## src/rtl/ibex_xif_rf_pkg.sv

```systemverilog
// ibex_xif_rf_pkg: shared constants, types and sizing helpers for the XIF-aware register file.
package ibex_xif_rf_pkg;
  localparam int RegAddrW = 5;
  localparam int XifDataW = 32;
  typedef struct packed {
    logic [RegAddrW-1:0] rd;
    logic [XifDataW-1:0] data;
  } hold_entry_t;
  function automatic int num_words(input bit rv32e);
    return rv32e ? 16 : 32;
  endfunction
  function automatic int cnt_width(input int max_pending);
    return $clog2(max_pending + 1);
  endfunction
  function automatic logic addr_in_range(input logic [RegAddrW-1:0] a, input int words);
    return int'(a) < words;
  endfunction
endpackage

```

## src/rtl/ibex_xif_rf_scoreboard.sv

```systemverilog
// ibex_xif_rf_scoreboard: per-register pending XIF write counters, issue backpressure, busy lookup, sticky error.
// IBEX_XIF_RF_BYPASS_EN clears busy in the cycle whose commit drains the count.
module ibex_xif_rf_scoreboard import ibex_xif_rf_pkg::*; #(
  parameter int unsigned NumWords   = 32,
  parameter int unsigned NumRead    = 3,
  parameter int unsigned MaxPending = 3
) (
  input  logic                        clk_i,
  input  logic                        rst_ni,
  input  logic                        iss_valid_i,
  input  logic [RegAddrW-1:0]         iss_rd_i,
  output logic                        iss_ready_o,
  input  logic                        dec_valid_i,
  input  logic [RegAddrW-1:0]         dec_rd_i,
  input  logic [NumRead*RegAddrW-1:0] raddr_i,
  output logic [NumRead-1:0]          rbusy_o,
  input  logic                        addr_err_i,
  output logic                        err_o
);
  localparam int CW = cnt_width(MaxPending);
  localparam logic [CW-1:0] CntMax = CW'(MaxPending);
  logic [CW-1:0] cnt_q [32];
  logic [CW-1:0] cnt_d [32];
  logic err_q, err_d, iss_ok, inc, underflow;
  assign err_o = err_q;
  always_comb begin
    iss_ok = iss_rd_i != '0 && addr_in_range(iss_rd_i, NumWords);
    iss_ready_o = !iss_ok || cnt_q[iss_rd_i] != CntMax || (dec_valid_i && dec_rd_i == iss_rd_i);
    inc = iss_valid_i && iss_ready_o && iss_ok;
    // an issue landing with its own result is a normal zero-latency round trip, not an underflow
    underflow = dec_valid_i && cnt_q[dec_rd_i] == '0 && !(inc && iss_rd_i == dec_rd_i);
    err_d = err_q || underflow || addr_err_i;
    for (int r = 0; r < 32; r++) begin
      cnt_d[r] = cnt_q[r];
      if (inc && iss_rd_i == RegAddrW'(r) && !(dec_valid_i && dec_rd_i == RegAddrW'(r)))
        cnt_d[r] = cnt_q[r] + CW'(1);
      else if (dec_valid_i && dec_rd_i == RegAddrW'(r) && !(inc && iss_rd_i == RegAddrW'(r)) && cnt_q[r] != '0)
        cnt_d[r] = cnt_q[r] - CW'(1);
    end
  end
  always_ff @(posedge clk_i or negedge rst_ni) begin
    if (!rst_ni) begin
      cnt_q <= '{default: '0};
      err_q <= 1'b0;
    end else begin
      cnt_q <= cnt_d;
      err_q <= err_d;
    end
  end
  for (genvar i = 0; i < NumRead; i++) begin : g_busy
    logic [RegAddrW-1:0] a;
    assign a = raddr_i[i*RegAddrW +: RegAddrW];
`ifdef IBEX_XIF_RF_BYPASS_EN
    assign rbusy_o[i] = cnt_q[a] != '0 && cnt_d[a] != '0;
`else
    assign rbusy_o[i] = cnt_q[a] != '0;
`endif
  end
endmodule

```

## src/rtl/ibex_xif_regfile_sb.sv

```systemverilog
// ibex_xif_regfile_sb: Ibex multi-port register file with a handshaked CV-X-IF result port and pending-write scoreboard.
// Define IBEX_XIF_RF_BYPASS_EN to forward this cycle's commit onto the read ports.
module ibex_xif_regfile_sb import ibex_xif_rf_pkg::*; #(
  parameter bit                    RV32E       = 1'b0,
  parameter int unsigned           DataWidth   = 32,
  parameter int unsigned           NumRead     = 3,
  parameter int unsigned           MaxPending  = 3,
  parameter logic [DataWidth-1:0]  WordZeroVal = '0
) (
  input  logic                          clk_i,
  input  logic                          rst_ni,
  input  logic [NumRead*RegAddrW-1:0]   raddr_i,
  output logic [NumRead*DataWidth-1:0]  rdata_o,
  output logic [NumRead-1:0]            rbusy_o,
  input  logic                          we_a_i,
  input  logic [RegAddrW-1:0]           waddr_a_i,
  input  logic [DataWidth-1:0]          wdata_a_i,
  input  logic                          x_valid_i,
  output logic                          x_ready_o,
  input  logic [RegAddrW-1:0]           x_rd_i,
  input  logic [DataWidth-1:0]          x_data_i,
  input  logic                          iss_valid_i,
  input  logic [RegAddrW-1:0]           iss_rd_i,
  output logic                          iss_ready_o,
  output logic                          err_o
);
  localparam int NumWords = num_words(RV32E);
  logic [DataWidth-1:0] rf_q [32];
  logic [DataWidth-1:0] rf_d [32];
  hold_entry_t hold_q, hold_d;
  logic hold_full_q, hold_full_d;
  logic x_xfer, x_ok, a_ok, collide, x_direct, h_commit, dec_valid, addr_err;
  logic [RegAddrW-1:0] dec_rd;
  logic [DataWidth-1:0] hold_data;
  assign x_ready_o = !hold_full_q;
  assign hold_data = DataWidth'(hold_q.data);
  always_comb begin
    x_xfer = x_valid_i && x_ready_o;
    x_ok = x_rd_i != '0 && addr_in_range(x_rd_i, NumWords);
    a_ok = we_a_i && waddr_a_i != '0 && addr_in_range(waddr_a_i, NumWords);
    collide = x_xfer && x_ok && a_ok && waddr_a_i == x_rd_i;
    x_direct = x_xfer && x_ok && !collide;
    // the held result is older than any core write this cycle, so a same-register core write overrides it
    h_commit = hold_full_q && !(a_ok && waddr_a_i == hold_q.rd);
    dec_valid = hold_full_q || x_direct;
    dec_rd = hold_full_q ? hold_q.rd : x_rd_i;
    addr_err = (we_a_i && !addr_in_range(waddr_a_i, NumWords)) ||
               (x_xfer && !addr_in_range(x_rd_i, NumWords)) ||
               (iss_valid_i && !addr_in_range(iss_rd_i, NumWords));
    hold_full_d = collide;
    hold_d = collide ? hold_entry_t'{rd: x_rd_i, data: XifDataW'(x_data_i)} : hold_q;
    rf_d = rf_q;
    if (h_commit) rf_d[hold_q.rd] = hold_data;
    if (x_direct) rf_d[x_rd_i] = x_data_i;
    if (a_ok) rf_d[waddr_a_i] = wdata_a_i;
  end
  always_ff @(posedge clk_i or negedge rst_ni) begin
    if (!rst_ni) begin
      rf_q <= '{default: WordZeroVal};
      hold_q <= '0;
      hold_full_q <= 1'b0;
    end else begin
      rf_q <= rf_d;
      hold_q <= hold_d;
      hold_full_q <= hold_full_d;
    end
  end
  for (genvar i = 0; i < NumRead; i++) begin : g_rd
    logic [RegAddrW-1:0] a;
    logic [DataWidth-1:0] q;
    assign a = raddr_i[i*RegAddrW +: RegAddrW];
    assign q = addr_in_range(a, NumWords) ? rf_q[a] : '0;
`ifdef IBEX_XIF_RF_BYPASS_EN
    assign rdata_o[i*DataWidth +: DataWidth] = (a_ok && waddr_a_i == a) ? wdata_a_i :
                                               (h_commit && hold_q.rd == a) ? hold_data :
                                               (x_direct && x_rd_i == a) ? x_data_i : q;
`else
    assign rdata_o[i*DataWidth +: DataWidth] = q;
`endif
  end
  ibex_xif_rf_scoreboard #(
    .NumWords  (NumWords),
    .NumRead   (NumRead),
    .MaxPending(MaxPending)
  ) u_sb (
    .clk_i      (clk_i),
    .rst_ni     (rst_ni),
    .iss_valid_i(iss_valid_i),
    .iss_rd_i   (iss_rd_i),
    .iss_ready_o(iss_ready_o),
    .dec_valid_i(dec_valid),
    .dec_rd_i   (dec_rd),
    .raddr_i    (raddr_i),
    .rbusy_o    (rbusy_o),
    .addr_err_i (addr_err),
    .err_o      (err_o)
  );
endmodule

```

## config.mk

```make
export PLATFORM = asap7
export DESIGN_NAME = ibex_xif_regfile_sb
export DESIGN_NICKNAME = d
export VERILOG_FILES = /design/src/rtl/ibex_xif_rf_pkg.sv /design/src/rtl/ibex_xif_rf_scoreboard.sv /design/src/rtl/ibex_xif_regfile_sb.sv
export SDC_FILE = /design/constraint.sdc
export NUM_CORES = 2
export LEC_CHECK = 0
export BUFFER_PORTS_ARGS = -buffer_cell BUFx3_ASAP7_75t_R
export CAP_MARGIN = 15
export CELL_PAD_IN_SITES_DETAIL_PLACEMENT = 1
export CELL_PAD_IN_SITES_GLOBAL_PLACEMENT = 1
export CORE_ASPECT_RATIO = 1.5
export CORE_UTILIZATION = 40
export CORNER = TC
export DETAILED_ROUTE_END_ITERATION = 8
export GPL_ROUTABILITY_DRIVEN = 0
export PLACE_DENSITY = 0.67
export SYNTH_ARGS = -nofsm -noshare
export SYNTH_HDL_FRONTEND = slang
export SYNTH_HIERARCHICAL = 1
export SYNTH_MINIMUM_KEEP_SIZE = 0
export SYNTH_SLANG_ARGS = --single-unit
```

## constraint.sdc

```tcl
# times in ps, capacitances in fF
create_clock -name clk_i -period 660 [get_ports clk_i]
set_input_delay 132 -clock clk_i [delete_from_list [all_inputs] [get_ports clk_i]]
set_output_delay 132 -clock clk_i [all_outputs]
set_load 2 [all_outputs]
```

* Word-level counts from Yosys, hierarchy flattened
Index checks and enable logic that the tools add are counted.
** Word-level totals
- Bits of input ports :: 99
- Memory bits (read-only) :: 0
- Output and inout port bits :: 102
- Latch bits :: 0
- Memories :: 0
- Bits in writable memories :: 0
- Register bits :: 1127
- Logic and storage cells :: 642
** Operators by class
- $lt $le $gt $ge :: 11
- Reduce and logical (&&, ||, !) cells :: 323
- Shifts and indexed selects :: 0
- $mul :: 0
- Div/mod/pow operators :: 0
- Mux-type cells :: 101
- Equality and inequality tests :: 67
- Add/subtract/negate cells :: 64
- Bitwise operators :: 8
** Operators by type and width (count)
- 1024-bit bitwise mux :: 3
- 1024-bit 2-to-1 mux :: 3
- 32-bit binary-select mux with 5-bit select :: 3
- 32-bit demux with 5-bit select :: 3
- 32-bit 2-to-1 mux :: 9
- 1-bit logical AND :: 177
- 5-bit == test, second input constant :: 32
- 2-bit 2-to-1 mux :: 74
- 2-bit nonzero test :: 67
- 5-bit by 4-bit == test with 1-bit output, second input constant :: 16
- 1-bit zero test :: 69
- 2-bit by 1-bit adder with 2-bit output, second input constant :: 32
- 2-bit by 1-bit subtractor with 2-bit output, second input constant :: 32
- 2-bit binary-select mux with 5-bit select :: 5
- 6-bit >= comparator, second input constant :: 8
- 5-bit NOT with 6-bit output :: 8
- 5-bit by 3-bit == test with 1-bit output, second input constant :: 8
- 5-bit by 2-bit == test with 1-bit output, second input constant :: 4
- 5-bit == test :: 4
- 6-bit by 1-bit < comparator with 1-bit output, second input constant :: 3
- 5-bit nonzero test :: 3
- 5-bit by 1-bit == test with 1-bit output, second input constant :: 2
- 5-bit zero test :: 2
- 5-bit 2-to-1 mux :: 1
- other kinds (3) :: 6

* Logic depth before layout (Yosys ltp)
- Depth after elaboration :: 18
- Mapped depth :: 15
- Gate-level depth less buffers :: 11

* Cells and area by module
Netlist, hierarchy kept.
** Modules (own cells, without submodules)
- ibex_xif_regfile_sb :: cells an instance 11579, instances 1, area an instance 1460.391 um^2
- ibex_xif_rf_scoreboard :: cells an instance 841, instances 1, area an instance 100.864 um^2

* Worst setup path before layout
OpenSTA, ideal clock, no wires.
- Kind :: input-to-output
- Start :: in x_rd_i[4]
- End :: out iss_ready_o
- Data required time :: 528.0 ps
- Arrival :: 450.1 ps
- Buffers on the path :: 5
- Path slack :: 77.9 ps
- Stages :: 12
- Cell sequence :: BUFx2 INVx1 AND3x1 AOI21x1 BUFx2 BUFx2 AO21x1 BUFx2 INVx1 OAI21x1 BUFx2 OR2x2
** On the way
- Word-level cells in the longest chain between the ends :: 9
- Elaborated cells on any way between the ends :: 12
** RTL lines
- from (decl) :: RTL line ibex_xif_regfile_sb.sv:20 : input logic [RegAddrW-1:0] x_rd_i,
- 5-bit nonzero test :: RTL line ibex_xif_regfile_sb.sv:39 : x_ok = x_rd_i != '0 && addr_in_range(x_rd_i, NumWords);
- 1-bit logical AND :: RTL line ibex_xif_regfile_sb.sv:41, ibex_xif_regfile_sb.sv:42
- 1-bit logical AND (2 in a row) :: RTL line ibex_xif_regfile_sb.sv:41 : collide = x_xfer && x_ok && a_ok && waddr_a_i == x_rd_i;
- 1-bit zero test :: RTL line ibex_xif_regfile_sb.sv:42 : x_direct = x_xfer && x_ok && !collide;
- 1-bit logical AND * :: RTL line ibex_xif_regfile_sb.sv:42
- 1-bit logical OR * :: RTL line ibex_xif_regfile_sb.sv:45 : dec_valid = hold_full_q || x_direct;
- named net dec_valid :: RTL line ibex_xif_regfile_sb.sv:32 : logic x_xfer, x_ok, a_ok, collide, x_direct, h_commit, dec_valid, addr_err;
- 1-bit logical AND * :: RTL line ibex_xif_rf_scoreboard.sv:28 : iss_ready_o = !iss_ok || cnt_q[iss_rd_i] != CntMax || (dec_valid_i && dec_rd_i == iss_rd_i);
- 1-bit logical OR * :: RTL line ibex_xif_rf_scoreboard.sv:28
- to (decl) :: RTL line ibex_xif_regfile_sb.sv:24 : output logic iss_ready_o,
The timed path passes the listed nets; every way through them passes the cells marked *.

* Worst setup path after layout
- Start :: in raddr_i[0]
- End :: out rdata_o[29]
** On the way
- Word-level cells in the longest chain between the ends :: 4
** RTL lines
- from (decl) :: RTL line ibex_xif_regfile_sb.sv:12 : input logic [NumRead*RegAddrW-1:0] raddr_i,
- 5-bit NOT with 6-bit output (implied by the code) :: RTL line ibex_xif_regfile_sb.sv:72 : assign q = addr_in_range(a, NumWords) ? rf_q[a] : '0;
- 32-bit binary-select mux with 5-bit select :: RTL line ibex_xif_regfile_sb.sv:72
- 32-bit 2-to-1 mux (implied by the code) (2 in a row) :: RTL line ibex_xif_regfile_sb.sv:72
- to (decl) :: RTL line ibex_xif_regfile_sb.sv:13 : output logic [NumRead*DataWidth-1:0] rdata_o,
No other way between the ends. The select of a mux whose other input is x is not followed.

==> load_flow_metrics.sql <==
INSERT INTO impl_metrics (metric_group, metric, value, unit) VALUES
('status', 'outcome', 'finished with violations', ''),
('status', 'failed_checks', 'slew limit, setup timing', ''),
('detailed_routing', 'm3_length', '40.3', 'mm'),
('detailed_routing', 'wl_m4', '17.3', 'mm'),
('timing', 'timing.slew.headroom', '-0.150', ''),
('timing', 'finalMaxSlewViolations', '46', ''),
('setup_path', 'crit-reg2reg-launch', 'hold_q[33]', ''),
('detailed_routing', 'post-route-drc-count', '0', ''),
('yosys', 'number_of_cells_produced_by_synthesis', '12420', ''),
('yosys', 'synth_warnings', '33', ''),
('clocking', 'cts_sinks', '1127', ''),
('timing', 'hold_slack', '57.4', 'ps'),
('timing', 'worst_pin_slew', '368', 'ps'),
('cells_and_area', 'num-fill-cells', '24140', ''),
('power', 'max-vdd-ir-drop', '2.87', 'mV'),
('timing', 'fin_skew', '20.2', 'ps'),
('floorplanning', 'fp.dieH', '78.5', 'um'),
('timing', 'finalWorstPathRequiredPeriod', '672', 'ps'),
('yosys', 'synth_top_cell_area_share', '0.274', ''),
('timing', 'final.period_utilization', '1.02', ''),
('cells_and_area', 'area.growth.synth_to_final', '5.38', '%'),
('grt', 'grt_pass1_vias', '132533', ''),
('setup_path', 'worstPathBufferInverterCount', '3', ''),
('timing', 'finalWorstSetupSlack', '-12.5', 'ps'),
('setup_path', 'rrSetupSlack', '43', 'ps'),
('power', 'cellPowerDensity', '5700', 'mW/mm^2'),
('setup_path', 'critPathRequiredTime', '528', 'ps'),
('grt', 'total_grt_overflow', '0', ''),
('yosys', 'synth.cell_area', '0.00156', 'mm^2'),
('worst_hold_path', 'holdCritPathClass', 'in -> async', ''),
('yosys', 'seq_cells_post_synth', '1127', ''),
('clocking', 'clockRootBuffer', 'BUFx16f_ASAP7_75t_R', ''),
('placed_design', 'place_ws', '1.02', 'ps'),
('timing', 'fmax', '1490', 'MHz'),
('setup_path', 'reg2reg_to', 'rf_q[121]', ''),
('detailed_routing', 'drtAntennaViolNets', '0', ''),
('timing', 'number_of_hold_violations_in_the_final_report', '0', ''),
('yosys', 'synth_ff_type', 'DFFASRHQNx1_ASAP7_75t_R', ''),
('setup_path', 'worst_setup_end_kind', 'output pin', ''),
('clocking', 'tritoncts.num_buffers', '67', ''),
('power', 'power_leakage', '1.22', 'uW'),
('grt', 'groute.usage.overall', '0.239', ''),
('timing', 'grt_setup_unrepaired', 'true', ''),
('detailed_routing', 'iter_0_drt_violations', '5654', ''),
('yosys', 'yosysSeqAreaShare', '0.274', ''),
('setup_path', 'critPathLaunchType', 'primary input', ''),
('cells_and_area', 'multi_input_area', '981', 'um^2'),
('cells_and_area', 'antenna-diode-count', '0', ''),
('cells_and_area', 'final-seq-area', '427', 'um^2'),
('job', 'timing.max_cap.violations', '0', ''),
('cells_and_area', 'layout.nets', '12959', ''),
('cells_and_area', 'fraction_of_final_layout_cells_sized_beyond_drive_strength_1', '0.315', ''),
('floorplanning', 'dieArea', '0.00416', 'mm^2'),
('setup_path', 'cp_slowest_stage_delay', '109', 'ps'),
('detailed_routing', 'drt-pass1-iter-count', '6', ''),
('placed_design', 'port-buffer-count', '200', ''),
('detailed_routing', 'post_drt_via_cell_ratio', '11.8', ''),
('floorplanning', 'ioPinCount', '201', ''),
('floorplanning', 'die_w', '53.0', 'um'),
('yosys', 'post_synth_main_area_contributors', 'DFFASRHQNx1_ASAP7_75t_R (27%), OA211x2_ASAP7_75t_R (13%), AO21x1_ASAP7_75t_R (10%), NAND2x1_ASAP7_75t_R (8.2%), BUFx2_ASAP7_75t_R (7.1%)', ''),
('yosys', 'synth-async-reset-ratio', '1.00', ''),
('floorplanning', 'row_count', '283', ''),
('detailed_routing', 'detail_route.wl_per_cell', '6.38', 'um'),
('setup_path', 'worst-endpoint-arrival', '540', 'ps'),
('floorplanning', 'core', '0.00390', 'mm^2'),
('grt', 'global_route_wire_length_before_repair', '112', 'mm'),
('floorplanning', 'floorplan.initialDensity', '0.401', ''),
('clocking', 'cts_tree', 'built', ''),
('setup_path', 'worstRegToRegCells', '8', ''),
('yosys', 'post_synth_num_cell_types', '52', ''),
('timing', 'setup-violations-final', '8', '');
## how the worst max path moves through the flow
stage | start | to | slack (ps) | cells after the start
final | raddr_i[0] | rdata_o[29] | -12 | 8
after global routing | raddr_i[0] | rdata_o[22] | -2 | 8
after CTS | raddr_i[11] | rdata_o[93] | 22 | 8
after detailed placement | raddr_i[11] | rdata_o[93] | 1 | 8
after global placement | waddr_a_i[3] | iss_ready_o | 15 | 9
after floorplan | x_rd_i[4] | iss_ready_o | 78 | 12
## where the power goes
group / switching [uW] / internal [uW]
registers: 787 / 2620
logic: 1960 / 1940
clock network: 878 / 1200
## Yosys cell counts (all sizes together), types with 58 or more instances
| cell type | n |
|---|---|
| AND3 | 403 |
| AND2 | 176 |
| OA211 | 1702 |
| AO221 | 199 |
| OA22 | 747 |
| DFFASRHQN | 1127 |
| AOI211 | 135 |
| BUF | 1610 |
| OA21 | 294 |
| NAND2 | 1475 |
| AO21 | 1871 |
| AO32 | 99 |
| AOI22 | 64 |
| NOR2 | 387 |
| AOI21 | 128 |
| INV | 724 |
| OR3 | 554 |
| OR2 | 58 |
| AOI221 | 445 |
## state kept, by name (all words and copies together) (netlist names)
name and cells:
rf_q 1024, u_sb/cnt_q 64, hold_data 32, hold_q 5, hold_full_q 1, u_sb/err_o 1
## through the flow
stage / total power [uW] / instances / area [um^2]
floorplan: 6360 / 13545 / 1610
global placement: 7100 / 13632 / 1600
detailed placement: 7180 / 13632 / 1600
CTS: 9200 / 13759 / 1640
global route: 9470 / 13762 / 1650
finish: 9380 / 13762 / 1650
## final cells by class
cell class	count	area share
Clock buffer	95	0.0210
Timing Repair Buffer	856	0.0562
Clock inverter	25	0.00217
Tap cell	851	0.0151
Multi-Input combinational cell	8956	0.596
Sequential cell	1127	0.260
Tie cell	1128	0.0300
Inverter	724	0.0195
## routing by layer
layer | GRT usage | part of all wire | vias to the layer above
M1 | - | - | 45876
M2 | 0.442 | 0.24 | 90649
M3 | 0.476 | 0.46 | 21449
M4 | 0.130 | 0.20 | 4129
M5 | 0.128 | 0.092 | 326
M6 | 0.00136 | 0.0041 | 37
M7 | 0.00398 | 0.0020 | -
## repair_timing
item / CTS / global route
setup buffers: 7 / 0
gates cloned: 0 / 1
endpoints found under the setup margin: 2 / 11
pin swaps: 1 / 9
gates resized for setup: 2 / 2
hold buffers: 0 / 0
## cell families after synthesis
family          share of synthesized area
compound gates                      0.446
xor+xnor                          0.00497
buf+inv                            0.0978
flops                               0.274
other cells                     0.0000840
simple gates                        0.177
## placed cells by master (no fill, tap or decap), types with 387 or more instances in the layout
master,instances
INVx1_ASAP7_75t_R,710
DFFASRHQNx1_ASAP7_75t_R,1127
OR3x1_ASAP7_75t_R,553
BUFx3_ASAP7_75t_R,606
OA211x2_ASAP7_75t_R,1702
TIEHIx1_ASAP7_75t_R,1127
NAND2x1_ASAP7_75t_R,1463
AO21x1_ASAP7_75t_R,1868
NOR2x1_ASAP7_75t_R,387
AOI221x1_ASAP7_75t_R,445
AND3x1_ASAP7_75t_R,399
OA22x2_ASAP7_75t_R,747
Power figures use the tool's default switching activity.
